===== config.mk =====
export PLATFORM = asap7
export DESIGN_NAME = playback_controller
export DESIGN_NICKNAME = d
export VERILOG_FILES = /design/src/rtl/playback_controller.sv
export SDC_FILE = /design/constraint.sdc
export NUM_CORES = 1
export LEC_CHECK = 0
export BUFFER_PORTS_ARGS = -buffer_cell BUFx4_ASAP7_75t_R
export CAP_MARGIN = 20
export CORE_MARGIN = 0.5
export CORE_UTILIZATION = 51
export CORNER = BC
export CTS_BUF_LIST = BUFx4_ASAP7_75t_R BUFx8_ASAP7_75t_R BUFx16f_ASAP7_75t_R
export DETAILED_ROUTE_END_ITERATION = 8
export GPL_TIMING_DRIVEN = 0
export PLACE_DENSITY = 0.77
export SYNTH_ARGS = -nofsm -noshare
export SYNTH_HDL_FRONTEND = slang
export SYNTH_SLANG_ARGS = --single-unit

===== constraint.sdc =====
# times in ps, capacitances in fF
create_clock -name clk_i -period 185 [get_ports clk_i]
set_input_delay 37 -clock clk_i [delete_from_list [all_inputs] [get_ports clk_i]]
set_output_delay 37 -clock clk_i [all_outputs]
set_load 1 [all_outputs]

===== src/rtl/playback_controller.sv =====
// -----------------------------------------------------------------------------
// playback_controller
//
// Command stage in front of the flash audio driver. It decodes ASCII keyboard
// commands and the three speed pushbuttons into the driver's enable, reverse
// and count (divider period) inputs. It also generates a restart pulse that
// sends the fetcher's address back to the start or end of the song.
//
// Optional feature macro: BTN_DEBOUNCE_EN
//   defined   : every button passes through a debounce counter of
//               DEBOUNCE_CYCLES stable cycles before edge detection.
//   undefined : edges are taken straight from the synchronised inputs.
//
// Ports
//   clk_i          system clock (50 MHz)
//   reset_i        asynchronous reset, active low
//   key_valid_i    one-cycle strobe, key_code_i is valid this cycle
//   key_code_i     ASCII command byte (E/D/F/B/R, case-insensitive)
//   speed_up_i     button level, active high, synchronised to clk_i
//   speed_down_i   button level, active high, synchronised to clk_i
//   speed_reset_i  button level, active high, synchronised to clk_i
//   enable_o       driver enable (playback running)
//   reverse_o      driver direction, 1 = backward
//   count_o        driver divider count
//   restart_o      fetcher restart, active high
//   state_dbg_o    current FSM state encoding (debug only)
//
// States
//   state      | meaning
//   ST_STOP    | playback halted, enable low
//   ST_PLAY    | playback running, enable high
//   ST_RESTART | restart pulse high for RESTART_CYCLES, then back to
//              | PLAY or STOP depending on run_saved
// -----------------------------------------------------------------------------
module playback_controller #(
    parameter int WIDTH           = 16,
    parameter int COUNT_DEFAULT   = 2272,
    parameter int COUNT_STEP      = 64,
    parameter int COUNT_MIN       = 568,
    parameter int COUNT_MAX       = 9088,
    parameter int RESTART_CYCLES  = 4,
    parameter int DEBOUNCE_CYCLES = 65536
) (
    input  logic             clk_i,
    input  logic             reset_i,
    input  logic             key_valid_i,
    input  logic [7:0]       key_code_i,
    input  logic             speed_up_i,
    input  logic             speed_down_i,
    input  logic             speed_reset_i,
    output logic             enable_o,
    output logic             reverse_o,
    output logic [WIDTH-1:0] count_o,
    output logic             restart_o,
    output logic [1:0]       state_dbg_o
);

    typedef enum logic [1:0] {
        ST_STOP    = 2'b00,
        ST_PLAY    = 2'b01,
        ST_RESTART = 2'b10
    } state_t;

    localparam int RCW = (RESTART_CYCLES > 1) ? $clog2(RESTART_CYCLES) : 1;
    localparam logic [RCW-1:0] RC_LOAD = RCW'(RESTART_CYCLES - 1);

    localparam logic [WIDTH-1:0] CNT_DEF = WIDTH'(COUNT_DEFAULT);
    localparam logic [WIDTH-1:0] CNT_MIN = WIDTH'(COUNT_MIN);
    localparam logic [WIDTH-1:0] CNT_MAX = WIDTH'(COUNT_MAX);
    localparam logic [WIDTH:0]   CNT_STP = (WIDTH+1)'(COUNT_STEP);

    // Elaboration-time sanity check of the parameter set.
    if (COUNT_MIN > COUNT_MAX || COUNT_DEFAULT < COUNT_MIN || COUNT_DEFAULT > COUNT_MAX ||
        COUNT_STEP < 1 || RESTART_CYCLES < 1 || DEBOUNCE_CYCLES < 1) begin : g_cfg_bad
        $error("playback_controller: inconsistent parameter set");
    end

    // ------------------------------------------------------------------
    // Key decode: fold lower case onto upper case, then match.
    // ------------------------------------------------------------------
    logic [7:0] key_uc;
    logic       cmd_start, cmd_stop, cmd_fwd, cmd_back, cmd_restart;

    assign key_uc      = (key_code_i >= 8'h61 && key_code_i <= 8'h7A) ? (key_code_i - 8'h20)
                                                                       : key_code_i;
    assign cmd_start   = key_valid_i && (key_uc == 8'h45);  // 'E'
    assign cmd_stop    = key_valid_i && (key_uc == 8'h44);  // 'D'
    assign cmd_fwd     = key_valid_i && (key_uc == 8'h46);  // 'F'
    assign cmd_back    = key_valid_i && (key_uc == 8'h42);  // 'B'
    assign cmd_restart = key_valid_i && (key_uc == 8'h52);  // 'R'

    // ------------------------------------------------------------------
    // Button levels: bit 0 = up, bit 1 = down, bit 2 = reset
    // ------------------------------------------------------------------
    logic [2:0] btn_raw;
    logic [2:0] btn_lvl;

    assign btn_raw = {speed_reset_i, speed_down_i, speed_up_i};

`ifdef BTN_DEBOUNCE_EN
    localparam int DBW = (DEBOUNCE_CYCLES > 1) ? $clog2(DEBOUNCE_CYCLES) : 1;
    localparam logic [DBW-1:0] DB_LOAD = DBW'(DEBOUNCE_CYCLES - 1);

    logic [2:0]     db_q;
    logic [DBW-1:0] dbc_q [3];

    // Down-counter per button: reloaded while the raw level matches the
    // accepted level, the new level is accepted when it reaches zero.
    always_ff @(posedge clk_i or negedge reset_i) begin
        if (!reset_i) begin
            db_q <= 3'b000;
            for (int i = 0; i < 3; i++) dbc_q[i] <= DB_LOAD;
        end else begin
            for (int i = 0; i < 3; i++) begin
                if (btn_raw[i] == db_q[i]) begin
                    dbc_q[i] <= DB_LOAD;
                end else if (dbc_q[i] == '0) begin
                    db_q[i]  <= btn_raw[i];
                    dbc_q[i] <= DB_LOAD;
                end else begin
                    dbc_q[i] <= dbc_q[i] - DBW'(1);
                end
            end
        end
    end

    assign btn_lvl = db_q;
`else
    assign btn_lvl = btn_raw;
`endif

    // ------------------------------------------------------------------
    // Edge detection. armed_q suppresses the first cycle after reset so a
    // button held through reset release is not seen as a press.
    // ------------------------------------------------------------------
    logic [2:0] btn_prev_q;
    logic       armed_q;
    logic [2:0] btn_edge;

    assign btn_edge = armed_q ? (btn_lvl & ~btn_prev_q) : 3'b000;

    // ------------------------------------------------------------------
    // State and output registers
    // ------------------------------------------------------------------
    state_t           state_q, state_d;
    logic             run_saved_q, run_saved_d;
    logic [RCW-1:0]   rcnt_q, rcnt_d;
    logic             enable_q, enable_d;
    logic             restart_q, restart_d;
    logic             reverse_q, reverse_d;
    logic [WIDTH-1:0] count_q, count_d;

    always_ff @(posedge clk_i or negedge reset_i) begin
        if (!reset_i) begin
            state_q     <= ST_STOP;
            run_saved_q <= 1'b0;
            rcnt_q      <= '0;
            enable_q    <= 1'b0;
            restart_q   <= 1'b0;
            reverse_q   <= 1'b0;
            count_q     <= CNT_DEF;
            btn_prev_q  <= 3'b000;
            armed_q     <= 1'b0;
        end else begin
            state_q     <= state_d;
            run_saved_q <= run_saved_d;
            rcnt_q      <= rcnt_d;
            enable_q    <= enable_d;
            restart_q   <= restart_d;
            reverse_q   <= reverse_d;
            count_q     <= count_d;
            btn_prev_q  <= btn_lvl;
            armed_q     <= 1'b1;
        end
    end

    // ------------------------------------------------------------------
    // FSM next state
    // ------------------------------------------------------------------
    always_comb begin
        state_d     = state_q;
        run_saved_d = run_saved_q;
        rcnt_d      = rcnt_q;

        case (state_q)
            ST_STOP: begin
                if (cmd_start) begin
                    state_d = ST_PLAY;
                end else if (cmd_restart) begin
                    state_d     = ST_RESTART;
                    rcnt_d      = RC_LOAD;
                    run_saved_d = 1'b0;
                end
            end
            ST_PLAY: begin
                if (cmd_stop) begin
                    state_d = ST_STOP;
                end else if (cmd_restart) begin
                    state_d     = ST_RESTART;
                    rcnt_d      = RC_LOAD;
                    run_saved_d = 1'b1;
                end
            end
            ST_RESTART: begin
                // A fresh 'R' extends the pulse even on the terminal cycle.
                if (cmd_restart) begin
                    rcnt_d = RC_LOAD;
                end else if (rcnt_q == '0) begin
                    state_d = run_saved_q ? ST_PLAY : ST_STOP;
                end else begin
                    rcnt_d = rcnt_q - RCW'(1);
                end
                if (cmd_start) run_saved_d = 1'b1;
                if (cmd_stop)  run_saved_d = 1'b0;
            end
            default: begin
                state_d = ST_STOP;
            end
        endcase
    end

    // Outputs are registered from the next state so they follow a key by one edge.
    assign enable_d  = (state_d == ST_PLAY);
    assign restart_d = (state_d == ST_RESTART);

    // ------------------------------------------------------------------
    // Direction
    // ------------------------------------------------------------------
    always_comb begin
        reverse_d = reverse_q;
        if (cmd_back)     reverse_d = 1'b1;
        else if (cmd_fwd) reverse_d = 1'b0;
    end

    // ------------------------------------------------------------------
    // Speed count, arithmetic one bit wider than the count so the
    // borrow/carry is visible before clamping.
    // ------------------------------------------------------------------
    logic [WIDTH:0] cnt_dec;
    logic [WIDTH:0] cnt_inc;

    assign cnt_dec = {1'b0, count_q} - CNT_STP;
    assign cnt_inc = {1'b0, count_q} + CNT_STP;

    always_comb begin
        count_d = count_q;
        if (btn_edge[2]) begin
            count_d = CNT_DEF;
        end else if (btn_edge[0] && btn_edge[1]) begin
            count_d = count_q;
        end else if (btn_edge[0]) begin
            if (cnt_dec[WIDTH] || (cnt_dec < {1'b0, CNT_MIN})) count_d = CNT_MIN;
            else                                                 count_d = cnt_dec[WIDTH-1:0];
        end else if (btn_edge[1]) begin
            if (cnt_inc > {1'b0, CNT_MAX}) count_d = CNT_MAX;
            else                           count_d = cnt_inc[WIDTH-1:0];
        end
    end

    assign enable_o    = enable_q;
    assign reverse_o   = reverse_q;
    assign count_o     = count_q;
    assign restart_o   = restart_q;
    assign state_dbg_o = state_q;

endmodule


Word-level counts from Yosys, hierarchy flattened

Index checks and enable logic that the tools add are counted.

Bits in writable memories: 0
Register bits after elaboration: 28
Memories: 0
Input bits: 14
Bits in read-only memories: 0
Bits in latches: 0
Output and inout port bits: 21

Reductions and logical operators: 16
Shifts and indexed selects: 0
Add/sub/neg operators: 4
Bitwise logic cells: 2
$mul: 0
Equal/unequal tests: 16
Divide/modulo/power cells: 0
Muxes and demuxes: 30
$lt $le $gt $ge: 4

Operators by type and width:

| cell                                                                                 | count |
|---|---|
| 16-bit 2-to-1 mux                                                                    | 6 |
| 8-bit by 7-bit == test with 1-bit output (second input constant)                     | 5 |
| 2-bit 2-to-1 mux                                                                     | 10 |
| 16-bit by 7-bit adder with 17-bit output (second input constant)                     | 1 |
| 17-bit by 14-bit greater-than comparator with 1-bit output (second input constant)   | 1 |
| 17-bit by 10-bit < comparator with 1-bit output (second input constant)              | 1 |
| 16-bit by 7-bit subtractor with 17-bit output (second input constant)                | 1 |
| 2-bit case mux with 3 select lines                                                   | 2 |
| 2-bit != test (second input constant)                                                | 5 |
| 1-bit 2-to-1 mux                                                                     | 9 |
| 8-bit by 7-bit greater-or-equal comparator with 1-bit output (second input constant) | 1 |
| 8-bit by 7-bit <= comparator with 1-bit output (second input constant)               | 1 |
| 8-bit 2-to-1 mux                                                                     | 1 |
| 8-bit by 6-bit subtractor with 8-bit output (second input constant)                  | 1 |
| 1-bit logical AND                                                                    | 7 |
| 3-bit != test (second input constant)                                                | 2 |
| 6-bit AND reduction                                                                  | 1 |
| 3-bit nonzero test                                                                   | 2 |
| 2-bit by 1-bit == test with 1-bit output (second input constant)                     | 2 |
| 2-bit == test (second input constant)                                                | 2 |
| 2-bit zero test                                                                      | 2 |
| 4-bit AND reduction                                                                  | 1 |
| 3-bit bitwise AND                                                                    | 1 |
| 3-bit 2-to-1 mux                                                                     | 1 |
| 6 further kinds                                                                      | 6 |

Longest topological paths before layout

Gate-level depths: netlist of run 1.

Word-level depth: 9
Gate-level depth with buffers: 7
Depth with buffers taken out: 5

Worst setup path after synthesis of run 1

Ideal clock, no wire load.

Path kind: register to register
Start: reg count_q[6] (netlist: count_o[6])
End: reg count_q[13] (netlist: count_o[13])
Period minus slack after synthesis: 190.2 ps
Path buffers: 1
Cell stages (with the launch flop): 7
Setup time: 15.5 ps
Slack: -5.2 ps
Arrival time: 174.7 ps
Cell sequence: DFFASRHQNx1 -> BUFx2 -> OR4x1 -> OR3x1 -> OR3x1 -> OA211x2 -> OAI22x1

Cells in the longest elaborated chain, start to end: 7

Ends and longest elaborated chain:

| item                                                                                                                                 | line     | RTL |
|---|---|---|
| start, declared                                                                                                                      | 151      | `logic [WIDTH-1:0] count_q, count_d;` |
| start signal, assigned                                                                                                               | 171      | `count_q <= count_d;` |
| 16-bit by 7-bit adder with 17-bit output / 16-bit by 7-bit subtractor with 17-bit output (equally long branches)                     | 243, 242 |  |
| 17-bit by 14-bit greater-than comparator with 1-bit output / 17-bit by 10-bit < comparator with 1-bit output (equally long branches) | 255, 252 |  |
| 16-bit 2-to-1 mux / 1-bit logical OR (equally long branches)                                                                         | 255, 252 |  |
| 16-bit 2-to-1 mux, on equally long branches                                                                                          | 254, 252 |  |
| 16-bit 2-to-1 mux (*)                                                                                                                | 251      | `end else if (btn_edge[0]) begin` |
| 16-bit 2-to-1 mux (*)                                                                                                                | 249      | `end else if (btn_edge[0] && btn_edge[1]) begin` |
| 16-bit 2-to-1 mux (*)                                                                                                                | 247      | `if (btn_edge[2]) begin` |

Every way passes the cells marked *; elsewhere a longest branch is shown, timed or not. The select of a mux whose other input is x is not followed.
A chain may end at the register's enable or synchronous reset.

Final worst setup path of run 1

Start: reg count_q[7] (netlist: count_o[7])
End: reg count_q[13] (netlist: count_o[13])

The elaborated chain is that of the path after synthesis.

==> results.md, run 1 <==
* Sequential area share after synthesis at 0.335
* Inserted Diodes at 0
* Synth cell types at 40
* M3 Routed Length at about 250 microns
* Status: finished, violations left
* Worst VDD drop at 6.72 mV
* Max Clk Rate at 5270 MHz
* CTS max path bufs at 2
* Worst skew pair latency at approximately 40 ps
* RSZ-0062 raised after global routing: yes
* Synth top area share at 0.335
* M2 WL at 187 microns
* CTS clk-pin slew, worst paths at approximately 18 ps
* GRT overflow at 0
* GP Congestion at 0.529
* Crit-path max FO at 7
* Share of post-route cells with drive strength above 1 at 0.496
* Clock root cell: BUFx4
* Final nets at between 200 and 300
* Hold_sp: speed_up_i
* Post-Layout Cell Count at 322
* Fill count at 266
* WL per Instance at 1.54 microns
* Final Cell Area at roughly 34 sq um
* Routed vias at a little over 2000
* Post-place instance area at 30.6 sq um
* Port bufs at 30
* WP data arrival at roughly 220 ps
* M4 WL at between 40 and 50 microns
* Violated checks: setup timing
* Synth cell count leaders: INVx1, DFFASRHQNx1, BUFx2, AND2x2, NOR2x1
* Fin. max-slew vios at 0
* Vias in the first global route at 1800
* FF+latch count, synth at 22
* Die Span Y at 7.99 microns
* Final min period at between 150 and 200 ps
* Final setup vio count at 3
* IO Pins at 35
* Die X at 7.99 microns
* GRT Total Usage at 0.0940
* Vias per cell at around 6.4
* Largest area contributor in the netlist: DFFASRHQNx1
* Synthesized cell area at about 25 sq um
* Hold crit path type: input pin to register
* Yosys warns at 1
* Detailed Route Iter0 Violations at 29
* TritonCTS buffer count at 3
* Final setup margin at -4.75 ps
* Most common cell in the netlist: INVx1
* Largest net degree at the start of global routing at 23
* Critical path startpoint category: register
* Measured slew at the worst slew-check pin at 52.8 ps
* Clock Sinks at 22
* Crit end category: register
* Clock skew at 1.65 ps
* Primary FF master, synth: DFFASRHQNx1
* Avg Cell Area, Syn at roughly 0.13 sq um
* Critical path launch point: count_o[7]
* Pre-CTS setup slack at -21.4 ps
* Initial Util at 0.534
* DRC at 0
* Ys async rst share at 1.00
* H-tree depth at 1
* WL final at 495 microns
* Detailed placement HPWL at roughly 350 microns
* 1st-pass router iterations at 2
* Core ar. at 46.7 sq um
* Uppermost layer routed: M5
* Post-route ant nets at 0
* CTS tree: built
* Rel. slew slack at 0.835
* Final Hold Viols at 0
* PD cells at 29900 nW/um^2
* Worst Setup Path Type: register to register
* Die area at 63.9 sq um
* Top post-synthesis cells by area: DFFASRHQNx1, BUFx2, INVx1
* Pleak at 20.4 nW
* Global-route wire length before repair at 786 microns
* WP data required at 212 ps
* Reg-to-reg startpoint: count_o[7]
* Placed cell count at 294
* Crit share post-route at 1.03
* Rows at 25
* Area Growth Syn to Fin at 36.8%
* Max-cap violations at 0
* Post-Syn Instances at 190
## cells in the final DEF, fill, tap and decap left out, types with 2 or more instances in the layout
cell         Yosys  final
BUFx4            0     33
BUFx3            2     26
TIEHIx1          1     23
DFFASRHQNx1     22     22
INVx1           23     21
AND2x2          11     11
NOR2x1          10      9
BUFx6f           1      8
OA211x2          8      8
BUFx2           15      8
OR3x1            7      7
OA21x2           7      7
AO21x1           7      7
OAI21x1          7      7
AND3x1           7      6
AOI21x1          6      6
NAND2x1          8      6
OR2x2            5      5
INVx2            2      4
XNOR2x2          4      4
OR4x2            3      3
AO32x1           3      3
AO22x1           3      3
OR4x1            3      3
OA221x2          3      3
TIELOx1          1      3
NAND2x2          0      2
OA31x2           2      2
OAI22x1          2      2
AND4x1           3      2
AO221x1          2      2
## final timing paths
check                                     end  slack [ps]  cells after the start
min in group asynchronous         count_o[12]           3                      1
max in group asynchronous          count_o[5]         157                      1
worst min register to register      reverse_o          40                      1
worst min-delay path            btn_prev_q[0]           2                      1
worst max register to register    count_o[13]          -5                      6
worst max-delay path              count_o[13]          -5                      6
## worst max-delay path, stage by stage (launching register included)
cell and delay (ps):
DFFASRHQNx1 44, BUFx6f 17, OR4x1 33, OR3x1 25, OR3x1 21, OA211x2 26, OAI22x1 10
## state kept, by name (all words and copies together), names as in the netlist
| register | cells |
|---|---|
| reverse_o | 1 |
| rcnt_q | 2 |
| armed_q | 1 |
| state_dbg_o | 1 |
| count_o | 12 |
| run_saved_q | 1 |
| btn_prev_q | 3 |
| restart_o | 1 |
## routing by layer
layer  track usage  vias to the layer above
M3           0.188                      137
M4          0.0178                       24
M1               -                      796
M2           0.224                     1107
M7               0                        -
M6               0                        0
M5          0.0254                        0
## report_power, final
| part | internal, mW | leakage [nW] | switching [mW] |
|---|---|---|---|
| combinational | 0.364 | 17.6 | 0.284 |
| clock | 0.0633 | 0.381 | 0.0558 |
| sequential | 0.216 | 2.49 | 0.0347 |
## through the flow
stage / setup TNS (ps) / hold slack, ps / total power [mW] / util
2_1_floorplan: -2.62 / 11.2 / 0.666 / -
3_3_place_gp: -113 / 39.0 / 0.774 / 0.656
3_5_place_dp: -119 / 39.9 / 0.778 / 0.656
4_1_cts: -2.32 / 0.186 / 0.988 / 0.712
5_1_grt: -17.6 / 0.577 / 1.05 / 0.731
6_report: -6.24 / 1.63 / 1.02 / 0.731
## logic make-up after synthesis
kind of cell           Yosys count  synth area share
buffers and inverters           44             0.105
AND/OR/NAND/NOR                 61             0.227
other                            2           0.00351
flip-flops                      22             0.335
AO/OA/AOI/OAI                   55             0.291
XOR/XNOR                         6            0.0392
## cell type report
cell class                      instances  area [sq um]  area share
Multi-Input combinational cell        122          14.4       0.422
Inverter                               26          1.22      0.0359
Tap cell                               50          1.46      0.0428
Sequential cell                        22          8.34       0.245
Clock buffer                            4         0.481      0.0141
Tie cell                               26          1.14      0.0333
Timing Repair Buffer                   55          5.34       0.156
Buffer                                 17          1.75      0.0513
## repair_timing
| action | in CTS | in global routing |
|---|---|---|
| setup endpoints to repair | 11 | 10 |
| hold endpoints to repair | 0 | 2 |
| pin swaps | 10 | 7 |
| hold buffers | 0 | 2 |
| setup buffers | 17 | 6 |
| gates resized for setup | 10 | 7 |
(Power assumes the default switching activity.)
==> inputs of run 2 (changes only) <==
--- a/config.mk
+++ b/config.mk
@@ -8,12 +8,14 @@
 export BUFFER_PORTS_ARGS = -buffer_cell BUFx4_ASAP7_75t_R
 export CAP_MARGIN = 20
 export CORE_MARGIN = 0.5
-export CORE_UTILIZATION = 51
+export CORE_UTILIZATION = 47
 export CORNER = BC
 export CTS_BUF_LIST = BUFx4_ASAP7_75t_R BUFx8_ASAP7_75t_R BUFx16f_ASAP7_75t_R
+export CTS_CLUSTER_DIAMETER = 25
 export DETAILED_ROUTE_END_ITERATION = 8
 export GPL_TIMING_DRIVEN = 0
-export PLACE_DENSITY = 0.77
+export PLACE_DENSITY = 0.72
+export SKIP_LAST_GASP = 1
 export SYNTH_ARGS = -nofsm -noshare
 export SYNTH_HDL_FRONTEND = slang
 export SYNTH_SLANG_ARGS = --single-unit
==> results.md, run 2 (synthesis gave the netlist of run 1 again) <==
* Initial Util at 0.491 (-0.0436)
* Crit end category: register
* Largest net degree at the start of global routing at 23 (unchanged)
* GRT Total Usage at 0.0915 (-0.00249)
* Crit share post-route at 1.02 (-0.00192)
* Worst-path cell chain: BUFx6f, OR4x1, OR3x1, OR3x1, OA211x2, OAI22x1
* GRT overflow at 0 (unchanged)
* CTS max path bufs at 2 (unchanged)
* Reg2reg end: count_o[13]
* Max Clk Rate at 5280 MHz (+0.19%)
* Most frequent cells in the layout: BUFx4, BUFx3, TIEHIx1, INVx1, DFFASRHQNx1
* Share of post-route cells with drive strength above 1 at 0.498 (+0.00186)
* WP data arrival at 218 ps (about the same)
* Pleak at 20.3 nW (-0.70%)
* CTS clk-pin slew, worst paths at 19 ps (about the same)
* Measured slew at the worst slew-check pin at 48.8 ps (-4.00 ps)
* Max-cap violations at 0 (unchanged)
* Routed vias at 2063 (-0.048%)
* PD cells at 29600 nW/um^2 (-0.73%)
* 1st-pass router iterations at 2 (unchanged)
* Worst skew pair latency at 40 ps (about the same)
* Die area at 68.6 sq um (+7.4%)
* Die X at 8.28 microns (+3.7%)
* WL per Instance at 1.50 microns (-2.7%)
* Commonest non-fill, non-tap cell in the layout: BUFx4
* Reg2Reg Setup Slack at -4 ps (about the same)
* WL final at 489 microns (-1.2%)
* Worst Setup Path Type: register to register
* Rows at 26 (+4.0%)
* Violated checks: setup timing
* Reg2reg path depth at 6 (unchanged)
* Final setup margin at -4.40 ps (+0.356 ps)
* Final min period at 189 ps (-0.356 ps)
* IO Pins at 35 (unchanged)
* Core ar. at 50.8 sq um (+8.9%)
* Post-Layout Cell Count at 327 (+1.6%)
* Detailed Route Iter0 Violations at 18 (-38%)
* GP Congestion at 0.559 (+5.7%)
* Vias per cell at 6.31 (-1.6%)
* Die Span Y at 8.28 microns (+3.7%)
* Detailed placement HPWL at 341 microns (-3.1%)
* Reg-to-reg startpoint: count_o[8]
* WP buf/inv at 1 (unchanged)
* Clock skew at 1.93 ps (+0.279 ps)
* Clock root cell: BUFx4
* Post-route ant nets at 0 (unchanged)
* Final Hold Viols at 0 (unchanged)
* Clock Sinks at 22 (unchanged)
* Fill count at 290 (+9.0%)
* CP max-delay cell: DFFASRHQNx1
* Status: finished, violations left
* Max reg flops at 12 (unchanged)
* Crit path max-delay family: simple AND/OR/NAND/NOR gates
* Fin. max-slew vios at 0 (unchanged)
* Slowest stage delay, CP at 44 ps (about the same)
* Final nets at 290 (+1.0%)
* Placed cell count at 296 (+0.68%)
* TritonCTS buffer count at 3 (unchanged)
* Port bufs at 30 (unchanged)
* WP data required at 213 ps (about the same)
* Crit-path max FO at 6 (-1)
* Hold crit path type: input pin to asynchronous set/reset pin
* Rel. slew slack at 0.848 (+0.0125)
* Inserted Diodes at 0 (unchanged)
* Pre-CTS setup slack at -21.7 ps (-0.321 ps)
* Critical path startpoint category: register
* Final setup vio count at 1 (-2)
* Global-route wire length before repair at 790 microns (+0.51%)
* Vias in the first global route at 1813 (+0.72%)
* Area Growth Syn to Fin at 36.9% (about the same)
* RSZ-0062 raised after global routing: yes
* H-tree depth at 1 (unchanged)
* Crit path top cell by count: OR3x1
* DRC at 0 (unchanged)
* Worst VDD drop at 6.31 mV (-6.2%)
* CTS tree: built
[run 2: what timing repair did]
| item | in CTS | in global routing |
|---|---|---|
| setup buffers | 19 | 6 |
| pin swaps | 4 | 7 |
| hold buffers | 1 | 2 |
| resized for setup | 10 | 5 |
| setup endpoints to repair | 12 | 10 |
| endpoints found under the hold margin | 1 | 2 |
[run 2: report_power, final]
| part | leakage [nW] | switching [mW] | total, mW | internal [mW] |
|---|---|---|---|---|
| clock network | 0.277 | 0.0595 | 0.102 | 0.0421 |
| logic | 17.5 | 0.286 | 0.661 | 0.375 |
| registers | 2.49 | 0.0329 | 0.249 | 0.216 |
| total | 20.3 | 0.378 | 1.01 | 0.634 |
[run 2: area by class of cell]
| cell class | instances | area [sq um] | share of cell area |
|---|---|---|---|
| multi-input combinational | 122 | 14.2 | 0.417 |
| sequential | 22 | 8.34 | 0.244 |
| timing repair buffer | 58 | 5.57 | 0.163 |
| buffer | 17 | 1.75 | 0.0513 |
| tap | 52 | 1.52 | 0.0444 |
| inverter | 26 | 1.21 | 0.0355 |
| tie | 26 | 1.14 | 0.0333 |
| clock buffer | 3 | 0.306 | 0.00897 |
| clock inverter | 1 | 0.0729 | 0.00214 |
[run 2: through the flow]
stage                util  hold WS (ps)  area, sq um  total power [mW]  setup TNS, ps
global placement    0.604          39.1         30.7             0.774           -118
CTS                 0.657         0.216         33.4             0.972          -3.65
finish              0.672          1.20         34.1              1.01          -4.40
detailed placement  0.604          40.0         30.7             0.777           -118
global route        0.672          1.86         34.1              1.05          -13.6
floorplan               -          11.2         26.1             0.666          -2.62
[run 2: routing by layer]
layer	wire length [microns]	share of wire	global-route usage	vias to the layer above
M3	235	0.48	0.171	113
M7	0	0	0	-
M5	15	0.031	0.0275	0
M6	0	0	0	0
M1	-	-	-	803
M4	40	0.082	0.0177	25
M2	198	0.40	0.231	1122
[run 2: how the worst max path moves through the flow]
stage	end	from	cells after the start
finish	count_o[13]	count_o[8]	6
CTS	count_o[13]	count_o[7]	6
global placement	count_o[7]	speed_up_i	7
global route	count_o[13]	count_o[8]	6
detailed placement	count_o[7]	speed_up_i	7
floorplan	count_o[13]	count_o[9]	6
==> inputs of run 3 (changes only) <==
--- a/config.mk
+++ b/config.mk
@@ -8,13 +8,14 @@
 export BUFFER_PORTS_ARGS = -buffer_cell BUFx4_ASAP7_75t_R
 export CAP_MARGIN = 20
 export CORE_MARGIN = 0.5
-export CORE_UTILIZATION = 47
+export CORE_UTILIZATION = 50
 export CORNER = BC
 export CTS_BUF_LIST = BUFx4_ASAP7_75t_R BUFx8_ASAP7_75t_R BUFx16f_ASAP7_75t_R
 export CTS_CLUSTER_DIAMETER = 25
 export DETAILED_ROUTE_END_ITERATION = 8
+export GPL_ROUTABILITY_DRIVEN = 1
 export GPL_TIMING_DRIVEN = 0
-export PLACE_DENSITY = 0.72
+export PLACE_DENSITY = 0.76
 export SKIP_LAST_GASP = 1
 export SYNTH_ARGS = -nofsm -noshare
 export SYNTH_HDL_FRONTEND = slang
==> constraint.sdc (replaced) <==
# times in ps, capacitances in fF
create_clock -name clk_i -period 170 [get_ports clk_i]
set_input_delay 34 -clock clk_i [delete_from_list [all_inputs] [get_ports clk_i]]
set_output_delay 34 -clock clk_i [all_outputs]
set_load 1 [all_outputs]
==> results.md, run 3 (synthesis gave the netlist of run 1 again) <==
* M2 Usage GRT at 0.220 (-0.0110)
* Final min period at 191 ps (+1.83 ps)
* Detailed placement HPWL at 344 microns (+0.97%)
* Die area at 65.0 sq um (-5.3%)
* Die X at 8.06 microns (-2.7%)
* Fin. max-slew vios at 0 (unchanged)
* Pleak at 21.9 nW (+7.8%)
* WP buf/inv at 1 (unchanged)
* Worst VDD drop at 6.68 mV (+6.0%)
* GP Congestion at 0.538 (-3.7%)
* Die Span Y at 8.06 microns (-2.7%)
* Final nets at 295 (+1.7%)
* Final setup vio count at 11 (+10)
* RSZ-0062 raised after global routing: yes
* Commonest non-fill, non-tap cell in the layout: BUFx4
* Worst skew pair latency at 40 ps (about the same)
* Final setup margin at -21.2 ps (-16.8 ps)
* Clock root cell: BUFx4
* Share of post-route cells with drive strength above 1 at 0.536 (+0.0375)
* Global-route wire length before repair at 824 microns (+4.3%)
* M3 GRT Util at 0.206 (+0.0350)
* Rel. slew slack at 0.851 (+0.00352)
* Inserted Diodes at 0 (unchanged)
* H-tree depth at 1 (unchanged)
* Status: finished, violations left
* Crit share post-route at 1.12 (+0.101)
* Core ar. at 49.3 sq um (-3.0%)
* Vias per cell at 6.40 (+1.5%)
* Clock Sinks at 22 (unchanged)
* Port bufs at 30 (unchanged)
* Post-place instance area at 30.9 sq um (+0.67%)
* Fill count at 265 (-8.6%)
* Vias in the first global route at 1993 (+9.9%)
* Final Hold Viols at 0 (unchanged)
* Hold_sp: speed_down_i
* Rows at 26 (unchanged)
* Hold crit path type: input pin to register
* Slowest stage delay, CP at 44 ps (about the same)
* WL final at 503 microns (+2.9%)
* Sequential Area at 8.34 sq um (unchanged)
* Crit path max-delay family: simple AND/OR/NAND/NOR gates
* Most frequent cells in the layout: BUFx4, BUFx3, TIEHIx1, DFFASRHQNx1, INVx1
* 1st-pass router iterations at 2 (unchanged)
* Setup TNS at -129 ps (-125 ps)
* DRC at 0 (unchanged)
* Worst hold slack at 8.23 ps (+7.03 ps)
* Measured slew at the worst slew-check pin at 47.6 ps (-1.13 ps)
* Worst-path cell chain: BUFx6f, OR4x1, OR3x1, OR3x1, OA211x2, OAI22x1
* IO Pins at 35 (unchanged)
* Max Clk Rate at 5230 MHz (-0.96%)
* Worst Setup Path Type: register to register
* Max-cap violations at 0 (unchanged)
* M4 GRT Util at 0.0208 (+0.00308)
* Crit-path max FO at 6 (unchanged)
* Clock skew at 2.25 ps (+0.314 ps)
* Critical path startpoint category: register
* TritonCTS buffer count at 3 (unchanged)
* Reg-to-reg startpoint: count_o[6]
* Util after Layout at 0.719 (+0.0470)
* WP data arrival at 218 ps (about the same)
* CTS tree: built
* PD cells at 33000 nW/um^2 (+11%)
* Pre-CTS setup slack at -26.7 ps (-4.98 ps)
* Crit end category: register
* WL per Instance at 1.52 microns (+1.3%)
* Crit path top cell by count: OR3x1
* GRT overflow at 0 (unchanged)
* CTS clk-pin slew, worst paths at 20 ps (about the same)
* Violated checks: setup timing
* CTS max path bufs at 2 (unchanged)
* Post-route ant nets at 0 (unchanged)
* Area Growth Syn to Fin at 42.1%
* Largest net degree at the start of global routing at 23 (unchanged)
* Max reg flops at 12 (unchanged)
* Top Usage Layer GRT: M2
* Final Cell Area at 35.4 sq um (+3.8%)
* Critical path launch point: count_o[6]
* Initial Util at 0.506 (+0.0151)
* CP max-delay cell: DFFASRHQNx1
* Detailed Route Iter0 Violations at 36 (+18)
* Routed vias at 2125 (+3.0%)
* Multi-input combinational cell area at 14.5 sq um (+2.0%)
* WP data required at 197 ps (-17 ps)
* GRT Total Usage at 0.0969 (+0.00534)
[run 3: changes by cell type in the layout (fill, tap and decap cells not counted), moves of 2 or more]
cell,previous run,this run
INVx1,22,16
BUFx6f,8,13
BUFx4,33,29
BUFx4f,0,4
AND2x2,11,9
AND2x4,0,2
INVx3,2,4
INVx4,0,2
[run 3: final timing paths]
kind / end / slack, ps / cells after the start
setup / recovery: count_o[13] / -21 / 6
hold / removal: btn_prev_q[1] / 8 / 2
setup reg to reg: count_o[13] / -21 / 6
hold reg to reg: reverse_o / 39 / 1
max in group asynchronous: count_o[5] / 131 / 2
min in group asynchronous: count_o[10] / 10 / 2
[run 3: timing repair]
action | in CTS | in global routing
endpoints found under the setup margin | 16 | 19
setup buffers | 25 | 6
gates cloned | 0 | 0
pin swaps | 12 | 14
gates resized for setup | 16 | 26
hold buffers | 4 | 0
endpoints found under the hold margin | 4 | 0
[run 3: per-layer routing]
metal / vias to the layer above / routed length [microns]
M5: 0 / 13
M2: 1158 / 186
M7: - / 0
M3: 130 / 257
M6: 0 / 0
M1: 813 / -
M4: 24 / 45
[run 3: report_power, final]
part	total (mW)	leakage [nW]	switching [mW]	internal, mW
Clock	0.111	0.277	0.0651	0.0458
Combinational	0.783	19.1	0.334	0.448
Sequential	0.274	2.49	0.0393	0.235
Total	1.17	21.9	0.439	0.729
[run 3: cell type report]
type | instances | share of cell area
Timing Repair Buffer | 64 | 0.180
Tap cell | 52 | 0.0428
Inverter | 26 | 0.0403
Clock inverter | 1 | 0.00206
Buffer | 16 | 0.0486
Sequential cell | 22 | 0.235
Multi-Input combinational cell | 122 | 0.410
Tie cell | 26 | 0.0321
Clock buffer | 3 | 0.00864
[run 3: metrics by stage]
stage	power [mW]	std cells
final	1.17	332
after global routing	1.20	332
after CTS	1.10	329
after detailed placement	0.851	296
after global placement	0.847	296
after floorplan	0.730	214
[run 3: worst register-to-register path: cells and delay by family (launching register included)]
family          cells  stage delay, ps
compound gates      2              37
buf+inv             1              17
flops               1              44
simple gates        3              80
